### src/rtl/dmem_arb_pkg.sv
// rtl/dmem_arb_pkg.sv - shared types and constants for the dmem arbiter
package dmem_arb_pkg;

  // Arbiter ownership state: shared by priority, or held by a locked debug burst
  typedef enum logic {
    S_SHARED   = 1'b0,
    S_DBG_LOCK = 1'b1
  } arb_state_t;

  localparam int DEF_ADDR_W = 32;
  localparam int DEF_DATA_W = 32;

  // Access-control bundle, field order: write-enable, byte, half-word, sign-extend
  typedef struct packed {
    logic we;
    logic byte_sel;
    logic half;
    logic sext;
  } acc_ctl_t;

  localparam acc_ctl_t ACC_CTL_IDLE = '{we: 1'b0, byte_sel: 1'b0, half: 1'b0, sext: 1'b0};

endpackage

### src/rtl/sat_counter.sv
// rtl/sat_counter.sv - saturating up-counter with synchronous clear
module sat_counter #(
  parameter int         W   = 4,
  parameter logic [W-1:0] MAX = '1
) (
  input  logic         clock,
  input  logic         reset,
  input  logic         inc,
  input  logic         clr,
  output logic [W-1:0] count
);

  // Count up on inc, hold at MAX, clear wins over increment
  always_ff @(posedge clock) begin
    if (reset || clr) begin
      count <= '0;
    end else if (inc && (count != MAX)) begin
      count <= count + 1'b1;
    end
  end

endmodule

### src/rtl/dmem_arbiter.sv
// rtl/dmem_arbiter.sv - dmem port arbiter between processor and debug (optional stats: DMEM_ARB_STATS_EN)
module dmem_arbiter
  import dmem_arb_pkg::*;
#(
  parameter int ADDR_W   = DEF_ADDR_W,
  parameter int DATA_W   = DEF_DATA_W,
  parameter int MAX_WAIT = 4
`ifdef DMEM_ARB_STATS_EN
  ,
  parameter int CNT_W    = 16
`endif
) (
  input  logic              clock,
  input  logic              reset,
  input  logic              p_req,
  input  logic              p_we,
  input  logic              p_byte,
  input  logic              p_half,
  input  logic              p_sext,
  input  logic [0:ADDR_W-1] p_addr,
  input  logic [0:DATA_W-1] p_wdata,
  output logic [0:DATA_W-1] p_rdata,
  output logic              p_stall,
  input  logic              d_req,
  input  logic              d_lock,
  input  logic              d_we,
  input  logic              d_byte,
  input  logic              d_half,
  input  logic              d_sext,
  input  logic [0:ADDR_W-1] d_addr,
  input  logic [0:DATA_W-1] d_wdata,
  output logic [0:DATA_W-1] d_rdata,
  output logic              d_gnt,
  output logic [0:ADDR_W-1] mem_addr,
  output logic              mem_we,
  output logic              mem_byte,
  output logic              mem_half,
  output logic              mem_sext,
  output logic [0:DATA_W-1] mem_wdata,
  input  logic [0:DATA_W-1] mem_rdata
`ifdef DMEM_ARB_STATS_EN
  ,
  output logic [CNT_W-1:0]  stat_stall_cycles,
  output logic [CNT_W-1:0]  stat_dbg_grants
`endif
);

  // A zero MAX_WAIT still needs a one-bit counter; it simply never leaves zero
  localparam int WAIT_W = (MAX_WAIT < 1) ? 1 : $clog2(MAX_WAIT + 1);
  localparam logic [WAIT_W-1:0] WAIT_MAX = WAIT_W'(MAX_WAIT);

  arb_state_t        state;
  arb_state_t        state_nx;
  logic              p_gnt;
  logic              wait_at_max;
  logic [WAIT_W-1:0] wait_cnt;
  acc_ctl_t          p_ctl;
  acc_ctl_t          d_ctl;
  acc_ctl_t          mem_ctl;

  assign p_ctl = '{we: p_we, byte_sel: p_byte, half: p_half, sext: p_sext};
  assign d_ctl = '{we: d_we, byte_sel: d_byte, half: d_half, sext: d_sext};

  assign wait_at_max = (wait_cnt == WAIT_MAX);

  // Starvation counter: how long the current debug request has been refused
  sat_counter #(
    .W   (WAIT_W),
    .MAX (WAIT_MAX)
  ) u_wait_cnt (
    .clock (clock),
    .reset (reset),
    .inc   (1'b1),
    .clr   (d_gnt | ~d_req),
    .count (wait_cnt)
  );

  // Ownership state register
  always_ff @(posedge clock) begin
    if (reset) begin
      state <= S_SHARED;
    end else begin
      state <= state_nx;
    end
  end

  // Same-cycle grant decision and lock entry/exit; reset suppresses every grant
  always_comb begin
    state_nx = state;
    d_gnt    = 1'b0;
    p_gnt    = 1'b0;
    case (state)
      S_SHARED: begin
        d_gnt = d_req & (~p_req | wait_at_max);
        p_gnt = p_req & ~d_gnt;
        if (d_gnt && d_lock) begin
          state_nx = S_DBG_LOCK;
        end
      end
      S_DBG_LOCK: begin
        d_gnt = d_req;
        p_gnt = 1'b0;
        if (!d_lock || !d_req) begin
          state_nx = S_SHARED;
        end
      end
      default: begin
        state_nx = S_SHARED;
      end
    endcase
    if (reset) begin
      d_gnt    = 1'b0;
      p_gnt    = 1'b0;
      state_nx = S_SHARED;
    end
  end

  assign p_stall = p_req & ~p_gnt & ~reset;

  // Route the granted requester onto dmem; an idle port drives all zeros
  always_comb begin
    mem_ctl   = ACC_CTL_IDLE;
    mem_addr  = '0;
    mem_wdata = '0;
    if (d_gnt) begin
      mem_ctl   = d_ctl;
      mem_addr  = d_addr;
      mem_wdata = d_wdata;
    end else if (p_gnt) begin
      mem_ctl   = p_ctl;
      mem_addr  = p_addr;
      mem_wdata = p_wdata;
    end
  end

  assign mem_we   = mem_ctl.we;
  assign mem_byte = mem_ctl.byte_sel;
  assign mem_half = mem_ctl.half;
  assign mem_sext = mem_ctl.sext;

  // Read data is broadcast; only the granted side treats it as valid
  assign p_rdata = mem_rdata;
  assign d_rdata = mem_rdata;

`ifdef DMEM_ARB_STATS_EN
  sat_counter #(
    .W   (CNT_W),
    .MAX ({CNT_W{1'b1}})
  ) u_stat_stall (
    .clock (clock),
    .reset (reset),
    .inc   (p_stall),
    .clr   (1'b0),
    .count (stat_stall_cycles)
  );

  sat_counter #(
    .W   (CNT_W),
    .MAX ({CNT_W{1'b1}})
  ) u_stat_dbg (
    .clock (clock),
    .reset (reset),
    .inc   (d_gnt),
    .clr   (1'b0),
    .count (stat_dbg_grants)
  );
`endif

endmodule

### config.mk
export PLATFORM = ihp-sg13g2
export DESIGN_NAME = dmem_arbiter
export DESIGN_NICKNAME = d
export VERILOG_FILES = /design/src/rtl/dmem_arb_pkg.sv /design/src/rtl/sat_counter.sv /design/src/rtl/dmem_arbiter.sv
export SDC_FILE = /design/constraint.sdc
export NUM_CORES = 1
export LEC_CHECK = 0
export ABC_AREA = 1
export BUFFER_PORTS_ARGS = -buffer_cell sg13g2_buf_2
export CAP_MARGIN = 10
export CORE_MARGIN = 30
export CORE_UTILIZATION = 34
export DETAILED_ROUTE_END_ITERATION = 8
export PLACE_DENSITY = 0.94
export SYNTH_ARGS = -nofsm -noshare
export SYNTH_HDL_FRONTEND = slang
export SYNTH_SLANG_ARGS = --single-unit
### constraint.sdc
create_clock -name clock -period 1.5 [get_ports clock]
set_input_delay 0.075 -clock clock [delete_from_list [all_inputs] [get_ports clock]]
set_output_delay 0.075 -clock clock [all_outputs]
set_load 0.02 [all_outputs]
After elaboration in Yosys (flattened, before gate mapping)
Cells that the tools add are included.

Reductions and logical operators: 5. Add/sub/neg operators: 1. Muxes and demuxes: 13. Bitwise logic cells: 12. Equality and inequality tests: 2.

Operator list (number): $mux W32 (4); $mux W4 (2); $not A1 Y1 (6); $pmux W1 S2 (3); $and A1 B1 Y1 (4); $mux W1 (4); $add A3 B1 Y3 const B (1); $eq A3 B3 Y1 const B (1); $ne A3 B3 Y1 const B (1); $logic_not A1 Y1 (2); $logic_or A1 B1 Y1 (2); $or A1 B1 Y1 (2); $logic_and A1 B1 Y1 (1).

Output and inout port bits: 134. Input port bits: 173. Register bits after elaboration: 4. Word-level logic and storage cells: 35.

Logic depth before layout (Yosys ltp)
Gate-level depths: netlist of run 1.

Depth in word-level cells: 10. Depth in mapped cells: 9. Gate-level depth less buffers: 6.

Cells and area by module
From an unflattened synthesis of run 1, not the netlist that was laid out.

Cell total of the unflattened synthesis: 335. Area, all modules: 2935.7 µm².

By module, submodules not included: dmem_arbiter (seq. area each 49.0 µm², times used 1, area each 2649.0 µm², cells each 315); sat_counter (seq. area each 147.0 µm², times used 1, area each 286.7 µm², cells each 20).

Least setup slack after synthesis of run 1
OpenSTA, ideal clock, no wires.

Path type: register -> output. Start point: reg u_wait_cnt.count[0]. End point: out mem_addr[17] (netlist bit). Setup slack: 644 ps. Cell stages (with the launch flop): 10. Data required time: 1425 ps. Buffers on the path: 3. Data arrival time: 781 ps. Cell sequence: dfrbpq_1 -> nor2_1 -> nand2_1 -> nand2_1 -> nand2_1 -> buf_4 -> buf_8 -> buf_4 -> nand3_1 -> nand2_1.

Word-level cells in the longest chain between the ends: 9. Elaborated cells between the ends (all ways): 11. Those cells by class: eq/ne (1); mux (6); bitwise (4).

RTL lines: start, declared (line sat_counter.sv:10) `output logic [W-1:0] count`; start signal, assigned (line sat_counter.sv:18) `count <= count + 1'b1;`; $eq A3 B3 Y1 (*) (line dmem_arbiter.sv:64) `assign wait_at_max = (wait_cnt == WAIT_MAX);`; $or A1 B1 Y1 (*) (line dmem_arbiter.sv:94) `d_gnt = d_req & (~p_req | wait_at_max);`; $and A1 B1 Y1 (*) (line dmem_arbiter.sv:94); $not A1 Y1 (line dmem_arbiter.sv:95) `p_gnt = p_req & ~d_gnt;`; $and A1 B1 Y1 (line dmem_arbiter.sv:95); $pmux W1 S2 (line dmem_arbiter.sv:92) `case (state)`; $mux W1 (line dmem_arbiter.sv:111) `if (reset) begin`; $mux W32 (line dmem_arbiter.sv:129) `end else if (p_gnt) begin`; $mux W32 (*) (line dmem_arbiter.sv:125) `if (d_gnt) begin`; end, declared (line dmem_arbiter.sv:34) `output logic [0:ADDR_W-1] mem_addr,`.

Every way passes the cells marked *; elsewhere a longest branch is shown, timed or not.

Final worst setup path of run 1
Start point: reg u_wait_cnt.count[0]. End point: out mem_wdata[28] (netlist bit).

Word-level cells in the longest chain between the ends: 9. Elaborated cells between the ends (all ways): 11. Those cells by class: eq/ne (1); mux (6); bitwise (4).

RTL lines: $eq A3 B3 Y1 (*) (line dmem_arbiter.sv:64); $or A1 B1 Y1 (*) (line dmem_arbiter.sv:94); $and A1 B1 Y1 (*) (line dmem_arbiter.sv:94); $not A1 Y1 (line dmem_arbiter.sv:95); $and A1 B1 Y1 (line dmem_arbiter.sv:95); $pmux W1 S2 (line dmem_arbiter.sv:92); $mux W1 (line dmem_arbiter.sv:111); $mux W32 (line dmem_arbiter.sv:129); $mux W32 (*) (line dmem_arbiter.sv:125); end, declared (line dmem_arbiter.sv:39) `output logic [0:DATA_W-1] mem_wdata,`.

Marks and branches as above.

==> metrics.txt, run 1 <==
result of the run finished clean; most frequent cell after synthesis nand3_1; number of antenna cells inserted 0; via count 2617; final core utilization 54.0%; Core ar. 8320 um2; count of routing violations after the opening detailed-route iteration 101; Least-Margin Pin Slew 204 ps; HPWL Detailed 13.6 mm; path category of the worst min-delay check in -> reg; Cell Area, Synth 2880 um2; cell area after placement 4450 um2; number of distinct library cells after synthesis 15; Total Neg Setup Slack 0 ps; leak pwr 266 nW; Tcrit/Tclk final 88.8%; floorplan die height 152 um; final number of hold-violating endpoints 0; Die Wd 152 um; cell types occupying the most area after synthesis nand3_1 (43%), buf_1 (19%), nand2_1 (18%); total count of max-transition violations in the final report 0; smallest hold slack 73.1 ps; tightest slew margin relative to the limit 91.8%; DRC violation count after routing 0; clock net sink count 4; n_taps 0; syn avg cell area 8.88 um2; post_cts resized 0; layout cell share with drive strength beyond 1 44.2%; most common library cells after synthesis nand3_1 (137), buf_1 (75), nand2_1 (73); number of warnings issued by yosys 1; Final setup viols 0; crit end category output pin; power consumption 0.702 mW; maximum level of the CTS H-tree 1; Min Clock Period, post-route 1330 ps; Primary FF master, synth dfrbpq_1; clock tree from TritonCTS built; number of buffers added on ports 210; CTS max path bufs 2; max-fanout violation count 0; area overhead of the layout relative to synthesis 56.2%; std cell rows 24; largest fanout of any net on the critical path 8; Setup crit start kind flip-flop; number of optimization iterations in the first detailed-route pass 4; depth of the worst register-to-register path 7; maximum frequency from static timing analysis 0.751 GHz; Worst EP required 1420 ps; vias per inst 5.26; number of hold buffers added after cts 0; I/O pin count 307; global-route wire length before repair 20.6 mm; final worst-path setup slack 169 ps; design area 4490 um2; Final Skew 0.141 ps; antenna violations before repair 0; remaining antenna violation count after routing 0; Congestion Overflow GR 0; clock tree root driver cell buf_4; unrepaired setup endpoints after global routing false; Die Area 23100 um2; latest clock arrival within the worst-skew pair 150 ps; CTS clk-pin slew, worst paths 30 ps; starting density of the core 34.6%; Post-Layout Cell Count 498; part of the Yosys area used for sequential elements 6.81%; number of buffers added for setup after CTS 0; worst endpoint data arrival time 1260 ps; Num CTS Buffers 3; wire length after detailed routing 14.9 mm; largest net degree at the start of global routing 9; max-cap violation count 0; routability congestion estimate 0.636; synthesized instance count 324; register bit total from synthesis 4; cell type contributing the most total cell area after synthesis nand3_1; aggregate global-route resource usage 8.20%; largest voltage drop on the vdd net 0.00372 V; Routed WL per cell 29.9 um; placement-stage worst setup slack 337 ps; nets@finish 673; Hold Path Cell Cnt 2; number of global-route vias before repair 2608; critical setup path kind reg -> out; power density of the placed cells 156 nW/um2; placed cell count 495; proportion of netlist area held by the largest area contributor 43.2%
[critical path, cell delays in order (launching register included)]
cell and delay [ps]:
dfrbpq_1 180, nor2_1 80, nand2_1 80, nand2_1 50
nand2_1 180, buf_4 150, buf_1 150, nand3_1 70
nand2_1 60, buf_2 110
[routing by layer]
metal   global-route usage, %  vias to the layer above  routed length (um)
Metal2                   21.5                     1167                8500
Metal1                      -                     1365                   -
Metal4                  0.251                        0                 267
Metal5                      0                        -                   0
Metal3                   12.1                       85                6140
[report_power, final]
group / total (mW) / internal (mW) / switching, mW
logic: 0.453 / 0.210 / 0.243
clock network: 0.101 / 0.0725 / 0.0283
registers: 0.148 / 0.147 / 0.000768
total: 0.702 / 0.430 / 0.272
[worst paths after layout]
check | end | start | slack, ps
worst max-delay path | mem_wdata[28] | u_wait_cnt.count[0] | 170
worst min-delay path | state | d_lock | 70
worst max register to register | state | u_wait_cnt.count[0] | 540
worst min register to register | u_wait_cnt.count[0] | u_wait_cnt.count[0] | 270
[area by class of cell]
type	instances	area (um2)
timing repair buffer	263	2330
multi-input combinational	222	1880
clock buffer	3	43.5
fill	524	3820
sequential	4	196
tie	4	29.0
inverter	2	10.9
[kinds of logic (layout without fill, tap and decap cells)]
group	count (synthesis)	after routing	synth area share, %
AND/OR/NAND/NOR	220	220	64.6
flip-flops	4	4	6.81
XOR/XNOR	1	1	0.505
other	1	4	0.252
buffers and inverters	97	268	27.5
AO/OA/AOI/OAI	1	1	0.315
[cells in the final DEF, fill, tap and decap left out]
master and instances:
a21oi_1 1, buf_1 47, buf_2 212, buf_4 6, buf_8 1, dfrbpq_1 4
inv_1 2, nand2_1 73, nand2b_1 3, nand3_1 137, nor2_1 4, nor2_2 1
nor2b_1 2, tiehi 4, xor2_1 1
[registers in the layout, indices dropped and copies added (netlist names)]
signal	flops
u_wait_cnt.count	3
state	1
No activity file was read; power rests on OpenSTA's default activity.
==> inputs of run 2 (changes only) <==
--- a/config.mk
+++ b/config.mk
@@ -5,13 +5,13 @@
 export SDC_FILE = /design/constraint.sdc
 export NUM_CORES = 1
 export LEC_CHECK = 0
-export ABC_AREA = 1
 export BUFFER_PORTS_ARGS = -buffer_cell sg13g2_buf_2
 export CAP_MARGIN = 10
 export CORE_MARGIN = 30
 export CORE_UTILIZATION = 34
 export DETAILED_ROUTE_END_ITERATION = 8
-export PLACE_DENSITY = 0.94
+export PLACE_DENSITY = 0.95
+export RECOVER_POWER = 25
 export SYNTH_ARGS = -nofsm -noshare
 export SYNTH_HDL_FRONTEND = slang
 export SYNTH_SLANG_ARGS = --single-unit
==> metrics.txt, run 2 <==
largest net degree at the start of global routing 9 (unchanged); register bit total from synthesis 4 (unchanged); Tcrit/Tclk final 95.6% (+6.9 points); proportion of netlist area held by the largest area contributor 21.8% (-21 points); Min Clock Period, post-route 1430 ps (+103 ps); Sequential Area 196 um2 (unchanged); count of routing violations after the opening detailed-route iteration 257 (+150%); Setup crit start kind flip-flop; layout cell share with drive strength beyond 1 45.4% (+1.2 points); wire length after detailed routing 15.2 mm (+2.0%); syn avg cell area 8.88 um2 (about the same); buffers plus inverters on the worst setup path 3 (unchanged); DRC violation count after routing 0 (unchanged); cell types occupying the most area after synthesis a21oi_1 (22%), nand3_1 (22%), buf_1 (21%); final number of hold-violating endpoints 0 (unchanged); crit end category output pin; largest voltage drop on the vdd net 0.00384 V (+3.1%); maximum level of the CTS H-tree 1 (unchanged); number of buffers added on ports 210 (unchanged); final worst-path setup slack 65.4 ps (-103 ps); multi-input logic area 1910 um2 (+1.3%); Worst EP required 1420 ps (about the same); register with the most flip-flops u_wait_cnt.count; I/O pin count 307 (unchanged); most common library cells after synthesis buf_1 (83), a21oi_1 (69), nand2_1 (69); Die Wd 152 um (about the same); number of hold buffers added after cts 0 (unchanged); number of optimization iterations in the first detailed-route pass 4 (unchanged); number of distinct library cells after synthesis 21 (+6); worst endpoint data arrival time 1360 ps (+100 ps); combinational family with the most area after synthesis simple AND/OR/NAND/NOR gates; Final setup viols 0 (unchanged); slowest stage cell on the critical path a21o_1; number of global-route vias before repair 2660 (+2.0%); number of warnings issued by yosys 1 (unchanged); Core ar. 8270 um2 (-0.52%); commonest non-fill, non-tap cell in the layout buf_2; Least-Margin Pin Slew 213 ps (+8.81 ps); CTS max path bufs 2 (unchanged); unrepaired setup endpoints after global routing false; tightest slew margin relative to the limit 91.5% (-0.35 points); Final Skew 4.20 ps (+4.06 ps); synthesized instance count 323 (-0.31%); Congestion Overflow GR 0 (unchanged); registers with the most flip-flops u_wait_cnt.count: 3 flops, state: 1 flops; vias per inst 5.52 (+5.0%); ordered list of cells on the worst path nor2b_2 -> a21o_1 -> buf_8 -> buf_1 -> nand3_1 -> a21oi_1 -> buf_2; number of buffers added for setup after CTS 0 (unchanged); floorplan die height 152 um (about the same); Num CTS Buffers 3 (unchanged); Total Neg Setup Slack 0 ps (unchanged); clock tree from TritonCTS built; xor and xnor fraction of the mapped netlist area 0.506% (+0.0013 points); path category of the worst min-delay check in -> reg; post-synthesis compound-gate area fraction 22.8% (+22 points); area overhead of the layout relative to synthesis 56.9%; starting density of the core 34.7% (+0.094 points); via count 2699 (+3.1%); remaining antenna violation count after routing 0 (unchanged); clock tree root driver cell buf_4; biggest cell delay along the critical path 200 ps (+20 ps); simple-gate share of the synthesized area 42.6% (-22 points); power density of the placed cells 162 nW/um2 (+3.4%); most frequent cell after synthesis buf_1; post_cts resized 0 (unchanged); multiplexer fraction of the synthesized cell area 0.633% (+0.63 points); Layout fillers 519 (-0.95%); max-cap violation count 0 (unchanged); Die Area 23100 um2 (-0.16%); aggregate global-route resource usage 8.36% (+0.16 points); clock net sink count 4 (unchanged); max-fanout violation count 0 (unchanged); placement-stage worst setup slack 272 ps (-65.2 ps); largest fanout of any net on the critical path 8 (unchanged); nets@finish 664 (-1.3%); critical setup path kind reg -> out; HPWL Detailed 13.8 mm (+1.4%); antenna violations before repair 0 (unchanged); leak pwr 263 nW (-1.1%); global-route wire length before repair 20.9 mm (+1.8%); total count of max-transition violations in the final report 0 (unchanged); cell type contributing the most total cell area after synthesis a21oi_1; highest-count cells in the layout ignoring fill and taps buf_2 (211), nand2_1 (69), a21oi_1 (69), nand3_1 (68), buf_1 (39); n_taps 0 (unchanged); routability congestion estimate 0.628 (-1.3%); part of the Yosys area used for sequential elements 6.83% (+0.017 points); Worst path top cell family by delay buffers and inverters; maximum frequency from static timing analysis 0.697 GHz (-7.2%); result of the run finished clean; std cell rows 24 (unchanged); number of flip-flops in the largest register 3 (unchanged); number of antenna cells inserted 0 (unchanged); CTS clk-pin slew, worst paths 30 ps (about the same); Routed WL per cell 31.1 um (+3.8%); latest clock arrival within the worst-skew pair 160 ps (about the same); Cell Area, Synth 2870 um2 (-0.25%); Primary FF master, synth dfrbpq_1
==> run 2: layout make-up <==
| type | instances | area share, % |
|---|---|---|
| Timing Repair Buffer | 255 | 51.4 |
| Multi-Input combinational cell | 221 | 42.4 |
| Sequential cell | 4 | 4.35 |
| Clock buffer | 3 | 0.967 |
| Tie cell | 4 | 0.645 |
| Inverter | 2 | 0.242 |
==> run 2: logic make-up (layout without fill, tap and decap cells) <==
logic type	count (synthesis)	in the layout
AO/OA/AOI/OAI	71	71
XOR/XNOR	1	1
buffers and inverters	97	260
flip-flops	4	4
multiplexers	1	1
other	1	4
AND/OR/NAND/NOR	148	148
==> run 2: where the power goes <==
group / switching [mW] / internal [mW] / total [mW]
combinational: 0.255 / 0.220 / 0.475
clock: 0.0312 / 0.0726 / 0.104
sequential: 0.00121 / 0.147 / 0.148
total: 0.288 / 0.440 / 0.727
==> run 2: per-stage QoR <==
| stage | instance area (um2) | total power [mW] | hold slack [ps] | cells | utilization, % |
|---|---|---|---|---|---|
| 3_5_place_dp | 4460 | 0.623 | 150 | 486 | 53.9 |
| 5_1_grt | 4500 | 0.770 | 71.4 | 489 | 54.4 |
| 4_1_cts | 4500 | 0.728 | 69.9 | 489 | 54.4 |
| 2_1_floorplan | 2890 | 0.452 | 162 | 326 | - |
| 3_3_place_gp | 4460 | 0.611 | 150 | 486 | 53.9 |
| 6_report | 4500 | 0.727 | 70.3 | 489 | 54.4 |
==> run 2: final timing paths <==
path | start | endpoint | slack, ps | depth (start not counted)
setup / recovery | u_wait_cnt.count[2] | mem_addr[11] | 70 | 7
hold / removal | d_lock | state | 70 | 2
setup reg to reg | u_wait_cnt.count[2] | state | 610 | 4
hold reg to reg | u_wait_cnt.count[0] | u_wait_cnt.count[0] | 320 | 1
==> run 2: worst register-to-register path, stage by stage (launching register included) <==
cell      delay, ps
dfrbpq_1        190
nor2b_2         140
a21o_1          200
nor2b_2         140
and2_1           90
==> run 2: routing by layer <==
layer / wire length (um) / part of all wire (%) / global-route usage, % / vias to the layer above
Metal5: 12 / 0.079 / 0 / -
Metal4: 486 / 3.2 / 0.174 / 4
Metal3: 7410 / 49 / 14.5 / 120
Metal2: 7290 / 48 / 19.2 / 1227
Metal1: - / - / - / 1348
==> inputs of run 3 (changes only) <==
--- a/config.mk
+++ b/config.mk
@@ -10,8 +10,9 @@
 export CORE_MARGIN = 30
 export CORE_UTILIZATION = 34
 export DETAILED_ROUTE_END_ITERATION = 8
-export PLACE_DENSITY = 0.95
+export PLACE_DENSITY = 0.94
 export RECOVER_POWER = 25
 export SYNTH_ARGS = -nofsm -noshare
 export SYNTH_HDL_FRONTEND = slang
+export SYNTH_HIERARCHICAL = 1
 export SYNTH_SLANG_ARGS = --single-unit
==> metrics.txt, run 3 <==
path category of the worst min-delay check in -> reg; cell area after placement 4530 um2 (+1.5%); registers with the most flip-flops u_wait_cnt/count: 3 flops, state: 1 flops; starting density of the core 35.0% (+0.35 points); most frequent cell after synthesis buf_1; Primary FF master, synth dfrbpq_1; cell type contributing the most total cell area after synthesis a21oi_1; Routed WL per cell 31.3 um (+0.58%); global-route wire length before repair 21.3 mm (+1.9%); routability congestion estimate 0.642 (+2.4%); reg-to-reg setup timing slack 390 ps (-220 ps); number of optimization iterations in the first detailed-route pass 4 (unchanged); final number of hold-violating endpoints 0 (unchanged); n_taps 0 (unchanged); Die Wd 153 um (+0.63%); HPWL Detailed 14.3 mm (+3.6%); Min Clock Period, post-route 1410 ps (-28.9 ps); clock tree from TritonCTS built; number of distinct library cells after synthesis 22 (+4.8%); CTS max path bufs 2 (unchanged); Final setup viols 0 (unchanged); Tcrit/Tclk final 93.7% (-1.9 points); number of antenna cells inserted 0 (unchanged); Post-Layout Cell Count 504 (+3.1%); total count of max-transition violations in the final report 0 (unchanged); Least-Margin Pin Slew 210 ps (-2.94 ps); area overhead of the layout relative to synthesis 56.1%; max-fanout violation count 0 (unchanged); depth of the worst register-to-register path 6 (+2); largest voltage drop on the vdd net 0.00296 V (-23%); register with the most flip-flops u_wait_cnt/count; number of global-route vias before repair 2678 (+0.68%); syn avg cell area 8.90 um2 (+0.23%); layout cell share with drive strength beyond 1 43.3% (-2.1 points); wire length after detailed routing 15.8 mm (+3.7%); largest fanout of any net on the critical path 8 (unchanged); latest clock arrival within the worst-skew pair 150 ps (about the same); Sequential Area 196 um2 (unchanged); clock net sink count 4 (unchanged); vias per inst 5.40 (-2.1%); remaining antenna violation count after routing 0 (unchanged); tightest slew margin relative to the limit 91.6% (+0.12 points); maximum level of the CTS H-tree 1 (unchanged); nets@finish 679 (+2.3%); critical setup path kind reg -> out; crit end category output pin; result of the run finished clean; floorplan die height 153 um (+0.63%); unrepaired setup endpoints after global routing false; placed cell count 501 (+3.1%); number of hold buffers added after cts 0 (unchanged); max-cap violation count 0 (unchanged); commonest non-fill, non-tap cell in the layout buf_2; number of buffers added for setup after CTS 0 (unchanged); highest-count cells in the layout ignoring fill and taps buf_2 (210), a21oi_1 (70), nand2_1 (69), nand3_1 (69), buf_1 (49); power density of the placed cells 158 nW/um2 (-2.4%); proportion of netlist area held by the largest area contributor 21.7% (-0.14 points); count of routing violations after the opening detailed-route iteration 140 (-46%); part of the Yosys area used for sequential elements 6.69% (-0.14 points); Congestion Overflow GR 0 (unchanged); CTS clk-pin slew, worst paths 30 ps (about the same); largest net degree at the start of global routing 9 (unchanged); leak pwr 262 nW (-0.32%); Layout fillers 529 (+1.9%); multi-input logic area 1950 um2 (+2.5%); source of the worst register-to-register timing path u_wait_cnt/count[0]; design area 4570 um2 (+1.5%); register bit total from synthesis 4 (unchanged); number of flip-flops in the largest register 3 (unchanged); Final Skew 0.468 ps (-3.73 ps); power consumption 0.721 mW (-0.89%); Die Area 23300 um2 (+1.3%); Core ar. 8360 um2 (+1.1%); I/O pin count 307 (unchanged); antenna violations before repair 0 (unchanged); number of buffers added on ports 210 (unchanged); synthesized instance count 329 (+1.9%); via count 2724 (+0.93%); worst endpoint data arrival time 1330 ps (-30 ps); Setup crit end mem_addr[2]; std cell rows 24 (unchanged); number of warnings issued by yosys 4 (+3); clock tree root driver cell buf_4; Cell Area, Synth 2930 um2 (+2.1%); post_cts resized 0 (unchanged); start point of the critical path u_wait_cnt/count[0]; Num CTS Buffers 3 (unchanged); Setup crit start kind flip-flop; DRC violation count after routing 0 (unchanged); cell types occupying the most area after synthesis a21oi_1 (22%), nand3_1 (21%), buf_1 (20%); aggregate global-route resource usage 8.45% (+0.092 points); Worst EP required 1420 ps (about the same); reg-to-reg endpoint u_wait_cnt/count[1]; Total Neg Setup Slack 0 ps (unchanged); final core utilization 54.7% (+0.26 points); maximum frequency from static timing analysis 0.711 GHz (+2.1%); most common library cells after synthesis buf_1 (82), a21oi_1 (70), nand2_1 (69), nand3_1 (69), buf_2 (9)
run 3: logic make-up after synthesis:
logic type,synth area share [%]
other,0.496
DFF,6.69
buffers and inverters,26.1
and+or+nand+nor,42.4
xor gates and xnor gates,0.991
AOI/OAI and AO/OA,23.3
run 3: how the worst min path moves through the flow:
stage | start | slack (ps) | depth (start not counted) | to
floorplan | reset | 130 | 1 | u_wait_cnt/count[2]
global placement | mem_rdata[16] | 150 | 0 | p_rdata[16]
detailed placement | mem_rdata[16] | 150 | 0 | p_rdata[16]
CTS | d_lock | 80 | 2 | state
global route | d_lock | 90 | 2 | state
finish | d_lock | 90 | 2 | state
run 3: area by class of cell:
class / count / area share [%]
clock buffers: 3 / 0.953
inverters: 2 / 0.238
tie cells: 8 / 1.27
repair buffers: 261 / 50.5
flip-flops and latches: 4 / 4.29
multi-input cells: 226 / 42.8
run 3: metal layers:
layer | GRT usage, % | vias to the layer above | wire length, um
Metal1 | - | 1389 | -
Metal2 | 20.3 | 1238 | 7910
Metal3 | 13.9 | 97 | 7350
Metal4 | 0.325 | 0 | 498
Metal5 | 0 | - | 0
run 3: where the power goes:
part / internal [mW] / switching [mW]
clock network: 0.0725 / 0.0284
logic: 0.214 / 0.258
registers: 0.147 / 0.00126
run 3: per-stage QoR:
stage               hold WS (ps)  setup WS, ps
floorplan                    131           459
global placement             150           345
detailed placement           150           268
CTS                         84.5          93.6
global route                86.1          16.8
finish                      86.3          94.3
run 3: critical path: stages, from the launching register on:
cell and delay, ps:
dfrbpq_1 210, nor2_2 110, a21o_1 230, buf_8 130
buf_1 120, nand3_1 120, a21oi_1 120, buf_2 140
